### src/rtl/vga_timing_core.sv
// VGA raster timing: pixel/line counters, sync, blanking, line/frame strobes and an animation
// frame counter. Every output is registered and describes the same pixel as hpos/vpos.
module vga_timing_core #(
  parameter int unsigned H_DISPLAY = 640,
  parameter int unsigned H_FRONT   = 16,
  parameter int unsigned H_SYNC    = 96,
  parameter int unsigned H_BACK    = 48,
  parameter int unsigned V_DISPLAY = 480,
  parameter int unsigned V_BOTTOM  = 10,
  parameter int unsigned V_SYNC    = 2,
  parameter int unsigned V_TOP     = 33,
  parameter logic        SYNC_ACT  = 1'b0
) (
  input  logic       clk,
  input  logic       reset,
  input  logic       pix_en,
  input  logic [1:0] frame_step,
  output logic [9:0] hpos,
  output logic [9:0] vpos,
  output logic       hsync,
  output logic       vsync,
  output logic       display_on,
  output logic       line_start,
  output logic       frame_start,
  output logic [9:0] frame
);

  localparam int unsigned HTotal = H_DISPLAY + H_FRONT + H_SYNC + H_BACK;
  localparam int unsigned VTotal = V_DISPLAY + V_BOTTOM + V_SYNC + V_TOP;

  localparam logic [9:0] HMax       = 10'(HTotal - 1);
  localparam logic [9:0] VMax       = 10'(VTotal - 1);
  localparam logic [9:0] HDisp      = 10'(H_DISPLAY);
  localparam logic [9:0] VDisp      = 10'(V_DISPLAY);
  localparam logic [9:0] HSyncStart = 10'(H_DISPLAY + H_FRONT);
  localparam logic [9:0] HSyncEnd   = 10'(H_DISPLAY + H_FRONT + H_SYNC - 1);
  localparam logic [9:0] VSyncStart = 10'(V_DISPLAY + V_BOTTOM);
  localparam logic [9:0] VSyncEnd   = 10'(V_DISPLAY + V_BOTTOM + V_SYNC - 1);

  logic [9:0] hpos_q, hpos_d;
  logic [9:0] vpos_q, vpos_d;
  logic [9:0] frame_q, frame_d;
  logic       hsync_q, hsync_d;
  logic       vsync_q, vsync_d;
  logic       display_on_q, display_on_d;
  logic       line_start_q, line_start_d;
  logic       frame_start_q, frame_start_d;
  logic       h_wrap, v_wrap, frame_wrap;

  // Derived outputs are decoded from the next counter values so they land on the same edge.
  always_comb begin
    h_wrap     = (hpos_q == HMax);
    v_wrap     = (vpos_q == VMax);
    frame_wrap = h_wrap && v_wrap;

    hpos_d = h_wrap ? 10'd0 : hpos_q + 10'd1;
    vpos_d = vpos_q;
    if (h_wrap) begin
      vpos_d = v_wrap ? 10'd0 : vpos_q + 10'd1;
    end

    frame_d = frame_wrap ? frame_q + {8'd0, frame_step} : frame_q;

    hsync_d = ((hpos_d >= HSyncStart) && (hpos_d <= HSyncEnd)) ? SYNC_ACT : ~SYNC_ACT;
    vsync_d = ((vpos_d >= VSyncStart) && (vpos_d <= VSyncEnd)) ? SYNC_ACT : ~SYNC_ACT;
    display_on_d  = (hpos_d < HDisp) && (vpos_d < VDisp);
    line_start_d  = h_wrap;
    frame_start_d = frame_wrap;
  end

  always_ff @(posedge clk) begin
    if (reset) begin
      hpos_q        <= 10'd0;
      vpos_q        <= 10'd0;
      frame_q       <= 10'd0;
      hsync_q       <= ~SYNC_ACT;
      vsync_q       <= ~SYNC_ACT;
      display_on_q  <= 1'b1;
      line_start_q  <= 1'b0;
      frame_start_q <= 1'b0;
    end else if (pix_en) begin
      hpos_q        <= hpos_d;
      vpos_q        <= vpos_d;
      frame_q       <= frame_d;
      hsync_q       <= hsync_d;
      vsync_q       <= vsync_d;
      display_on_q  <= display_on_d;
      line_start_q  <= line_start_d;
      frame_start_q <= frame_start_d;
    end
  end

  assign hpos        = hpos_q;
  assign vpos        = vpos_q;
  assign frame       = frame_q;
  assign hsync       = hsync_q;
  assign vsync       = vsync_q;
  assign display_on  = display_on_q;
  assign line_start  = line_start_q;
  assign frame_start = frame_start_q;

endmodule
### config.mk
export PLATFORM = ihp-sg13g2
export DESIGN_NAME = vga_timing_core
export DESIGN_NICKNAME = d
export VERILOG_FILES = /design/src/rtl/vga_timing_core.sv
export SDC_FILE = /design/constraint.sdc
export NUM_CORES = 1
export LEC_CHECK = 0
export BUFFER_PORTS_ARGS = -buffer_cell sg13g2_buf_2
export CAP_MARGIN = 15
export CORE_ASPECT_RATIO = 1.2
export CORE_MARGIN = 20
export CORE_UTILIZATION = 55
export DETAILED_ROUTE_END_ITERATION = 12
export GPL_TIMING_DRIVEN = 0
export MAX_ROUTING_LAYER = Metal4
export PLACE_DENSITY = 0.8
export SYNTH_ARGS = -nofsm -noshare
export SYNTH_HDL_FRONTEND = slang
export SYNTH_SLANG_ARGS = --single-unit
### constraint.sdc
create_clock -name clk -period 3.2 [get_ports clk]
set_input_delay 0 -clock clk [delete_from_list [all_inputs] [get_ports clk]]
set_output_delay 0 -clock clk [all_outputs]
set_load 0.005 [all_outputs]
Word level (Yosys, flattened, before mapping)
Index checks and enable logic that the tools add are counted.

Register bits after elaboration: 35. Latch bits: 0. Bits in writable memories: 0. Memory bits (read-only): 0. Output and inout bits: 35. Word-level logic and storage cells: 29. Memories kept: 0.

Add/sub/neg operators: 3. Multiply operators: 0. Div/mod/pow operators: 0. Order comparisons: 6. Equal/unequal tests: 2. Shifts and indexed selects: 0. Muxes and demuxes: 5. Bitwise gates (word level): 0. Reduce and logical (&&, ||, !) cells: 5.

Operators by type and width (count): 10-bit two-way mux (3); 10-bit by 1-bit adder with 10-bit output (second input constant) (2); 10-bit equality test (second input constant) (2); 10-bit by 2-bit adder with 10-bit output (1); 10-bit greater-or-equal comparator (second input constant) (1); 10-bit by 9-bit greater-or-equal comparator with 1-bit output (second input constant) (1); 10-bit less-or-equal comparator (second input constant) (1); 10-bit by 9-bit less-or-equal comparator with 1-bit output (second input constant) (1); 10-bit less-than comparator (second input constant) (1); 10-bit by 9-bit less-than comparator with 1-bit output (second input constant) (1); 1-bit logical AND (4); 1-bit two-way mux (2); 2-bit AND reduction (1).

Depth between registers and ports, before layout
Gate-level depths: netlist of run 1.

Depth after elaboration: 6. Gate-level depth with buffers: 7. Gate-level depth less buffers: 6.

Least setup slack after synthesis of run 1
No wires, ideal clock.

Kind: register to register. Start point: register hpos_q[6], in the netlist hpos[6]. End point: register frame_q[5], in the netlist frame[5]. Data arrival time: 1.232 ns. Data required time: 3.078 ns. Setup slack: 1.846 ns. Stages on the path, launching flop included: 8. Buffers on the path: 1. Period minus slack after synthesis: 1.354 ns. Cells stage by stage: dfrbpq_1 > buf_16 > or3_2 > nor4_2 > and4_2 > nand4_1 > xor2_1 > nor2_1.

Longest elaborated chain between the ends: 3.

RTL lines: start: declaration (RTL line 40) `logic [9:0] hpos_q, hpos_d;`; start signal: assignment (RTL line 82) `hpos_q <= hpos_d;`; 10-bit equality test (RTL line 52) `h_wrap = (hpos_q == HMax);`; 1-bit logical AND (RTL line 54) `frame_wrap = h_wrap && v_wrap;`; 2-bit AND reduction (no line); end signal: assignment (RTL line 84) `frame_q <= frame_d;`; end: declaration (RTL line 42) `logic [9:0] frame_q, frame_d;`.

No other way between the ends. A chain may end at the register's enable or synchronous reset.

Worst setup path in the final report of run 1
Ends and elaborated chain as after synthesis.

==> results by group, run 1 <==
Critical path
  • Cell Chain, Critical Path: buf_16 -> buf_1 -> or3_2 -> nor4_2 -> and4_2 -> nand4_1 -> xor2_1 -> nor2_1
  • Kind of critical path: reg -> reg
  • Critical Path AT: 1760 ps
  • Worst reg2reg setup slack: 1540 ps
  • CP Buf/Inv Count: 2
  • R2R cell count: 8
  • Crit. End Element: register
  • Worst r2r src: hpos[6]
  • Reg-to-reg endpoint: frame[5]
  • Crit-path max FO: 8
  • CP startpoint kind: register
  • CP top delay family: simple AND/OR/NAND/NOR gates
  • CP max stage delay: 280 ps
  • Crit-path slowest cell: and4_2
  • Worst Path Required: 3300 ps

Floorplan
  • Die H: 129.1 µm
  • Die footprint: 0.01475 mm²
  • I/O Pins: 40
  • Initial Util: 59.21%
  • Tap cells: 0
  • Core area: 0.006147 mm²
  • Row count: 22
  • Die width: 114.3 µm

Clock network
  • CTS tree: built
  • Worst-path clk slew: 40 ps
  • Root Buffer Master: buf_4
  • Worst skew pair latency: 230 ps
  • Number of clock sinks: 35
  • # H-tree levels: 3
  • Resized Gates After CTS: 0
  • Clock buffer depth: 2
  • CTS buffer count: 9

Logic synthesis
  • Yosys reg bits: 35
  • Syn Area/Cell: 16.25 µm²
  • Main combinational cell family by area after synthesis: simple AND/OR/NAND/NOR gates
  • Mux cell area share after synthesis: 0.4985%
  • Gate Count Post-Synth: 224
  • Top FF cell, synth: dfrbpq_1
  • Simple-Gate Fraction of Synth Area: 31.71%
  • Area share of the largest cell type after synthesis: 47.11%
  • Area contributors post-synth: dfrbpq_1 47%, nor2_1 7.6%, xnor2_1 5.6%
  • Synth warn: 1
  • Distinct cells, synth: 29
  • Compound-Gate Fraction of Synth Area: 6.026%
  • Xor/xnor share of the synthesized area: 10.37%
  • Mapped Area: 0.003640 mm²
  • Area leader, netlist: dfrbpq_1
  • Register area share after synthesis: 47.11%

Timing
  • Maximum clock rate: 0.6026 GHz
  • Minimum clock period: 1660 ps
  • Fin Setup TNS: 0 ps
  • Final hold viol count: 0
  • Unrepaired setup endpoints after global routing: no
  • Clock Skew: 6.800 ps
  • Crit share post-route: 51.86%
  • Max-slew violations: 0
  • Setup violations, final: 0
  • Relative slew slack: 86.63%
  • Pins over their fanout limit: 0
  • Worst slew pin tran: 335.3 ps
  • Hold_ws: 61.09 ps

Final layout
  • Most common cell after layout, fill and taps aside: nor2_1
  • Most frequent cells in the layout: 38 x nor2_1, 37 x buf_2, 35 x dfrbpq_1, 35 x tiehi, 22 x buf_1
  • Share of layout cells above drive strength 1: 17.03%
  • Layout Area Growth over Synthesis: 23.38%
  • Net count, final: 325
  • Number of diodes: 0
  • Multi-input gate area: 0.001769 mm²
  • Fillers: 308
  • Non-Filler Instances: 323
  • Storage element area: 0.001715 mm²
  • Final core occ: 73.05%

Detailed routing
  • DR iter-0 viols: 101
  • Drt drc: 0
  • DR vias: 1782
  • Drt pass-1 iters: 4
  • Detailed Route WL: 6955 µm
  • WL/cell: 21.53 µm
  • Ratio of routed vias to standard cells: 5.517
  • ANT nets after route: 0

Hold path
  • Hold Startpoint: frame_step[0]
  • End of the worst hold path: frame[0]
  • Min-Delay Path Depth: 4
  • Worst Hold Class: in -> reg

Outcome
  • Status: finished, final reports clean

Global routing
  • Vias in the first global route: 1782
  • Global route overflow: 0
  • First-pass GRT wire length: 11040 µm
  • Overall global routing resource usage: 9.713%
  • Initial antenna violation count: 0
  • Pin count of the biggest net entering global routing: 9

Placement
  • GP Congestion: 0.6205
  • DP Cell Count: 308
  • IO buf count: 37
  • Hpwl dp: 5394 µm

Power and ir drop
  • VDD IR max: 1901 µV
  • Static Leakage: 121.6 nW
  • Pwr dens: 184.9 mW/mm²
  • PnR Total Power: 0.8304 mW

Job
  • Max-cap violations: 0
how the worst max path moves through the flow:
stage | start | to | slack [ps] | depth (start not counted)
floorplan | hpos[6] | frame[5] | 1850 | 7
global placement | hpos[4] | frame[9] | 1700 | 6
detailed placement | hpos[6] | frame[7] | 1560 | 8
CTS | hpos[6] | frame[7] | 1550 | 8
global route | hpos[6] | frame[7] | 1430 | 8
finish | hpos[6] | frame[5] | 1540 | 8
per-stage QoR:
stage	setup slack (ps)	instance area [µm²]
after global routing	1430	4491
after floorplan	1846	3886
after detailed placement	1565	4316
after CTS	1546	4491
final	1540	4491
after global placement	1701	4222
state kept, by name (all words and copies together) (netlist names):
signal,flops
frame,10
vpos,10
hpos,10
frame_start,1
line_start,1
vsync,1
display_on,1
hsync,1
tightest hold or removal path: stages:
cell and delay, ps:
buf_2 70, nand4_1 50, xnor2_1 60, nor2b_1 70
layer usage:
| layer | up-vias | wire, µm | track usage [%] |
|---|---|---|---|
| Metal2 | 772 | 3929 | 19.37 |
| Metal4 | 0 | 229 | 0 |
| Metal5 | - | 0 | - |
| Metal3 | 48 | 2797 | 9.754 |
| Metal1 | 962 | - | - |
synthesized netlist by cell type, types with 2 or more instances:
library cell	count
xnor2_1	14
nor2_1	38
nand2_1	14
a22oi_1	6
and2_1	6
nand4_1	12
dfrbpq_1	35
nand3_1	11
nor2b_1	5
nor4_2	4
xor2_1	12
or2_1	3
inv_1	7
and3_1	2
buf_1	9
a21oi_1	9
nand2b_1	7
nor3_1	4
o21ai_1	8
nor4_1	3
and4_1	7
area by class of cell:
class | count | area share (%)
Multi-Input combinational cell | 171 | 39.39
Sequential cell | 35 | 38.18
Timing Repair Buffer | 51 | 9.939
Tie cell | 35 | 5.657
Clock buffer | 9 | 2.909
Buffer | 10 | 2.465
Inverter | 7 | 0.8485
Clock inverter | 5 | 0.6061
what timing repair did:
item | 4_1_cts | 5_1_grt
hold buffers | 1 | 0
setup buffers | 0 | 0
endpoints found under the hold margin | 1 | 0
where the power goes:
| part | switching (mW) | internal, mW |
|---|---|---|
| Clock | 0.104 | 0.108 |
| Sequential | 0.00276 | 0.589 |
| Combinational | 0.0178 | 0.00904 |
| Total | 0.124 | 0.706 |
logic make-up (layout without fill, tap and decap cells):
kind of cell / Yosys count / in the layout
other: 1 / 35
buffers and inverters: 17 / 82
XOR/XNOR: 26 / 26
flip-flops: 35 / 35
AO/OA/AOI/OAI: 23 / 23
multiplexers: 1 / 1
AND/OR/NAND/NOR: 121 / 121
No activity file was read; power rests on OpenSTA's default activity.
==> run 2, diff against run 1 <==
--- a/config.mk
+++ b/config.mk
@@ -9,11 +9,11 @@
 export CAP_MARGIN = 15
 export CORE_ASPECT_RATIO = 1.2
 export CORE_MARGIN = 20
-export CORE_UTILIZATION = 55
+export CORE_UTILIZATION = 51
 export DETAILED_ROUTE_END_ITERATION = 12
 export GPL_TIMING_DRIVEN = 0
 export MAX_ROUTING_LAYER = Metal4
-export PLACE_DENSITY = 0.8
+export PLACE_DENSITY = 0.78
 export SYNTH_ARGS = -nofsm -noshare
 export SYNTH_HDL_FRONTEND = slang
 export SYNTH_SLANG_ARGS = --single-unit
==> constraint.sdc (replaced) <==
create_clock -name clk -period 1.45 [get_ports clk]
set_input_delay 0 -clock clk [delete_from_list [all_inputs] [get_ports clk]]
set_output_delay 0 -clock clk [all_outputs]
set_load 0.005 [all_outputs]
==> run 2 against run 1 <==
Final cell count rose by 6.2%; fmax increased by 18%; largest power group unchanged; core utilization is 3.0 points lower; global-route usage decreased by 0.33 points; clock skew shrank 1.9 ps; power increased by 120%; critical path depth grew 1; combinational power is 120% higher.
==> results by group, run 2 (synthesized netlist as in run 1, its figures left out) <==
Timing
  • Clock Skew: 4.875 ps
  • Fin Setup TNS: 0 ps
  • Max-slew violations: 0
  • Relative slew slack: 88.25%
  • Final hold viol count: 0
  • Worst slew pin tran: 294.7 ps
  • Minimum clock period: 1405 ps
  • Crit share post-route: 96.91%
  • Maximum clock rate: 0.7116 GHz
  • Pins over their fanout limit: 0
  • Setup violations, final: 0

Final layout
  • Fillers: 336
  • Storage element area: 0.001720 mm²
  • Finished Cell Area: 0.004679 mm²
  • Final core occ: 70.08%
  • Multi-input gate area: 0.001780 mm²
  • Most common cell after layout, fill and taps aside: buf_2
  • Layout Area Growth over Synthesis: 28.56%
  • Most frequent cells in the layout: 43 x buf_2, 37 x nor2_1, 35 x tiehi
  • Net count, final: 345
  • Share of layout cells above drive strength 1: 20.99%
  • Number of diodes: 0

Floorplan
  • Die width: 117.1 µm
  • Row count: 23
  • Die H: 132.5 µm
  • Core area: 0.006677 mm²
  • Initial Util: 54.51%
  • Die footprint: 0.01552 mm²
  • I/O Pins: 40
  • Tap cells: 0

Clock network
  • Worst skew pair latency: 230 ps
  • Worst-path clk slew: 40 ps
  • CTS buffer count: 9
  • # H-tree levels: 3
  • Number of clock sinks: 35
  • Root Buffer Master: buf_4
  • Clock buffer depth: 2
  • CTS tree: built

Global routing
  • Global route overflow: 0
  • Vias in the first global route: 1810
  • Pin count of the biggest net entering global routing: 9
  • Initial antenna violation count: 0
  • Overall global routing resource usage: 9.387%
  • First-pass GRT wire length: 11450 µm

Detailed routing
  • Drt drc: 0
  • Drt pass-1 iters: 4
  • Ratio of routed vias to standard cells: 5.507
  • DR vias: 1889
  • Detailed Route WL: 7478 µm
  • WL/cell: 21.80 µm
  • ANT nets after route: 0
  • DR iter-0 viols: 121

Power and ir drop
  • PnR Total Power: 1.841 mW
  • Internal power: 1.558 mW
  • Static Leakage: 147.1 nW
  • Clock network power share: 25.8%
  • Sw frac: 15.33%
  • Pwr dens: 393.4 mW/mm²
  • VDD IR max: 2861 µV
  • Seq pwr share: 71.0%
  • Combinational fraction of design power: 3.2%
  • P_sw: 0.2822 mW

Critical path
  • Kind of critical path: reg -> reg
  • Crit. End Element: register
  • CP startpoint kind: register
  • Worst Path Required: 1550 ps
  • Crit-path max FO: 8
  • Critical Path AT: 1510 ps

Placement
  • GP Congestion: 0.6431
  • DP Area: 0.004316 mm²
  • IO buf count: 37
  • Hpwl dp: 5553 µm

Hold path
  • Worst Hold Class: in -> reg

Outcome
  • Status: finished, final reports clean

Job
  • Max-cap violations: 0
run 2: cell count changes in the layout (fill, tap and decap cells not counted), moves of 3 or more:
cell | before | now
dfrbpq_1 | 35 | 32
buf_4 | 9 | 12
buf_2 | 37 | 43
buf_1 | 22 | 32
dfrbpq_2 | 0 | 3
run 2: power groups by stage:
stage,clock network (mW),logic [mW],registers (mW)
6_report,0.474,0.0595,1.31
5_1_grt,0.519,0.0672,1.31
4_1_cts,0.484,0.0579,1.31
3_5_place_dp,0,0.0559,1.32
3_3_place_gp,0,0.0499,1.32
2_1_floorplan,0,0.0346,1.32
run 2: per-layer routing:
metal,up-vias,track usage [%],wire (µm)
Metal1,1002,-,-
Metal5,-,-,0
Metal4,0,0.09205,406
Metal2,814,19.36,4186
Metal3,73,8.881,2885
run 2: repair_timing:
item | in CTS | in global routing
resized for setup | 8 | 11
setup buffers | 7 | 15
setup endpoints to repair | 20 | 19
hold buffers | 1 | 0
pin swaps | 6 | 10
endpoints found under the hold margin | 1 | 0
run 2: cell type report:
| type | instances | share of cell area, % |
|---|---|---|
| clock buffer | 9 | 2.792 |
| clock inverter | 5 | 0.5816 |
| inverter | 7 | 0.8143 |
| buffer | 8 | 1.241 |
| sequential | 35 | 36.76 |
| tie | 35 | 5.428 |
| multi-input combinational | 171 | 38.04 |
| timing repair buffer | 73 | 14.35 |
run 2: worst paths after layout:
check	startpoint	slack, ps	depth (start not counted)	endpoint
worst max-delay path	hpos[6]	40	9	vpos[4]
worst min-delay path	pix_en	30	3	display_on
worst max register to register	hpos[6]	40	9	vpos[4]
worst min register to register	frame_start	310	2	frame_start
run 2: critical path, cell delays in order, from the launching register on:
cell and delay (ps):
dfrbpq_2 200, buf_8 80, or3_2 220, buf_1 100, nor2_2 90, buf_8 100, and4_2 190, nand3_1 120
xor2_1 120, nor2_1 50
run 2: metrics by stage:
step                cells  worst slack (ps)  hold slack (ps)
floorplan             258             96.05            160.6
global placement      295            -47.78            234.0
detailed placement    308            -217.5            222.4
CTS                   330             2.993            20.93
global route          343            -28.14            27.96
finish                343             44.78            31.03
==> run 3, diff against run 2 <==
--- a/config.mk
+++ b/config.mk
@@ -7,13 +7,15 @@
 export LEC_CHECK = 0
 export BUFFER_PORTS_ARGS = -buffer_cell sg13g2_buf_2
 export CAP_MARGIN = 15
+export CELL_PAD_IN_SITES_DETAIL_PLACEMENT = 0
+export CELL_PAD_IN_SITES_GLOBAL_PLACEMENT = 2
 export CORE_ASPECT_RATIO = 1.2
 export CORE_MARGIN = 20
-export CORE_UTILIZATION = 51
+export CORE_UTILIZATION = 33
 export DETAILED_ROUTE_END_ITERATION = 12
 export GPL_TIMING_DRIVEN = 0
 export MAX_ROUTING_LAYER = Metal4
-export PLACE_DENSITY = 0.78
+export PLACE_DENSITY_LB_ADDON = 0.1
 export SYNTH_ARGS = -nofsm -noshare
 export SYNTH_HDL_FRONTEND = slang
 export SYNTH_SLANG_ARGS = --single-unit
==> run 3 against run 2 <==
Clock skew rose by 2.5 ps; hold slack got worse by 9.8 ps; final cell count fell by 0.87%; wire length rose by 1.6%; worst setup slack improved by 28 ps; fmax rose by 2.0%; register-to-register slack improved by 30 ps; critical path depth fell by 1; highest routed layer unchanged.
==> results by group, run 3 (synthesized netlist as in run 1, its figures left out) <==
Power and ir drop
  • Internal power: 1.559 mW
  • Static Leakage: 375.9 nW
  • Seq pwr share: 70.8%
  • Combinational fraction of design power: 3.1%
  • VDD IR max: 3096 µV
  • Pwr dens: 396.5 mW/mm²
  • Sw frac: 15.56%
  • Clock network power share: 26.1%
  • P_sw: 0.2875 mW

Timing
  • Relative slew slack: 88.51%
  • Maximum clock rate: 0.7261 GHz
  • Pins over their fanout limit: 0
  • Clock Skew: 7.378 ps
  • Fin Setup TNS: 0 ps
  • Crit share post-route: 94.98%
  • Setup violations, final: 0
  • Worst slew pin tran: 288.2 ps
  • Final hold viol count: 0
  • Minimum clock period: 1377 ps
  • Max-slew violations: 0
  • Hold_ws: 21.26 ps

Placement
  • GP Congestion: 0.5990
  • IO buf count: 37
  • Hpwl dp: 5743 µm

Floorplan
  • Die footprint: 0.02107 mm²
  • I/O Pins: 40
  • Initial Util: 34.76%
  • Die H: 155.0 µm
  • Core area: 0.01047 mm²
  • Die width: 135.9 µm
  • Row count: 29
  • Tap cells: 0

Clock network
  • Number of clock sinks: 35
  • Root Buffer Master: buf_4
  • CTS buffer count: 9
  • Clock buffer depth: 2
  • Worst-path clk slew: 40 ps
  • Worst skew pair latency: 220 ps
  • # H-tree levels: 3
  • CTS tree: built

Final layout
  • Net count, final: 342
  • Most frequent cells in the layout: 41 x buf_2, 37 x nor2_1, 35 x tiehi
  • Storage element area: 0.001727 mm²
  • Most common cell after layout, fill and taps aside: buf_2
  • Fillers: 670
  • Share of layout cells above drive strength 1: 21.76%
  • Layout Area Growth over Synthesis: 28.02%
  • Number of diodes: 0
  • Multi-input gate area: 0.001778 mm²

Detailed routing
  • ANT nets after route: 0
  • DR iter-0 viols: 93
  • Drt drc: 0
  • Detailed Route WL: 7596 µm
  • WL/cell: 22.34 µm
  • DR vias: 1787
  • Drt pass-1 iters: 4
  • Ratio of routed vias to standard cells: 5.256

Job
  • Max-cap violations: 0

Global routing
  • First-pass GRT wire length: 11890 µm
  • Overall global routing resource usage: 7.237%
  • Initial antenna violation count: 0
  • Pin count of the biggest net entering global routing: 9
  • Global route overflow: 0
  • Vias in the first global route: 1888

Hold path
  • Worst Hold Class: in -> reg
  • Hold Startpoint: pix_en

Critical path
  • Worst r2r src: vpos[2]
  • CP startpoint kind: register
  • Crit-path max FO: 7
  • Kind of critical path: reg -> reg
  • Worst Path Required: 1550 ps
  • Critical Path Source: vpos[2]
  • Critical Path AT: 1480 ps
  • Crit. End Element: register

Outcome
  • Status: finished, final reports clean
-- run 3: cell types whose count changed in the layout (fill, tap and decap cells not counted), sizes merged --
cell,before,now
buf,89,86
-- run 3: worst paths after layout --
kind | to | depth (start not counted) | slack [ps]
setup / recovery | vsync | 8 | 70
hold / removal | display_on | 3 | 20
setup reg to reg | vsync | 8 | 70
hold reg to reg | frame[9] | 2 | 310
-- run 3: worst max-delay path: stages, from the launching register on --
cell and delay [ps]:
dfrbpq_1 260, nand4_1 150, buf_4 120, nor4_2 210, and4_1 200, or4_1 110, buf_1 70, and2_1 80
a21oi_1 50
-- run 3: per-layer routing --
layer / GRT usage, % / routed length, µm / vias to the layer above
Metal2: 13.31 / 4278 / 768
Metal1: - / - / 999
Metal5: - / 0 / -
Metal3: 8.149 / 3220 / 20
Metal4: 0 / 97 / 0
-- run 3: area by class of cell --
type	instances	area share, %
multi-input cells	171	38.16
flip-flops and latches	35	37.07
repair buffers	70	13.86
tie cells	35	5.452
clock buffers	9	2.804
plain buffers	8	1.246
inverters	7	0.8178
clock inverters	5	0.5841
-- run 3: stage by stage --
stage | instances | util, % | power (mW) | instance area [µm²] | setup slack (ps)
final | 340 | 44.50 | 1.847 | 4659 | 72.79
after global routing | 340 | 44.50 | 1.925 | 4659 | -12.54
after CTS | 330 | 43.39 | 1.869 | 4543 | 7.959
after detailed placement | 308 | 41.22 | 1.379 | 4316 | -203.8
after global placement | 295 | 40.32 | 1.375 | 4222 | -67.29
after floorplan | 258 | - | 1.355 | 3886 | 96.05
-- run 3: power groups by stage --
stage / combinational [mW] / sequential [mW] / clock (mW)
3_3_place_gp: 0.0529 / 1.32 / 0
3_5_place_dp: 0.0572 / 1.32 / 0
6_report: 0.0579 / 1.31 / 0.482
5_1_grt: 0.0674 / 1.31 / 0.552
2_1_floorplan: 0.0346 / 1.32 / 0
4_1_cts: 0.0591 / 1.31 / 0.505
-- run 3: timing repair --
action / 4_1_cts / 5_1_grt
resized for setup: 9 / 12
setup buffers: 9 / 10
hold endpoints to repair: 1 / 0
pin swaps: 9 / 14
hold buffers: 1 / 0
endpoints found under the setup margin: 22 / 17
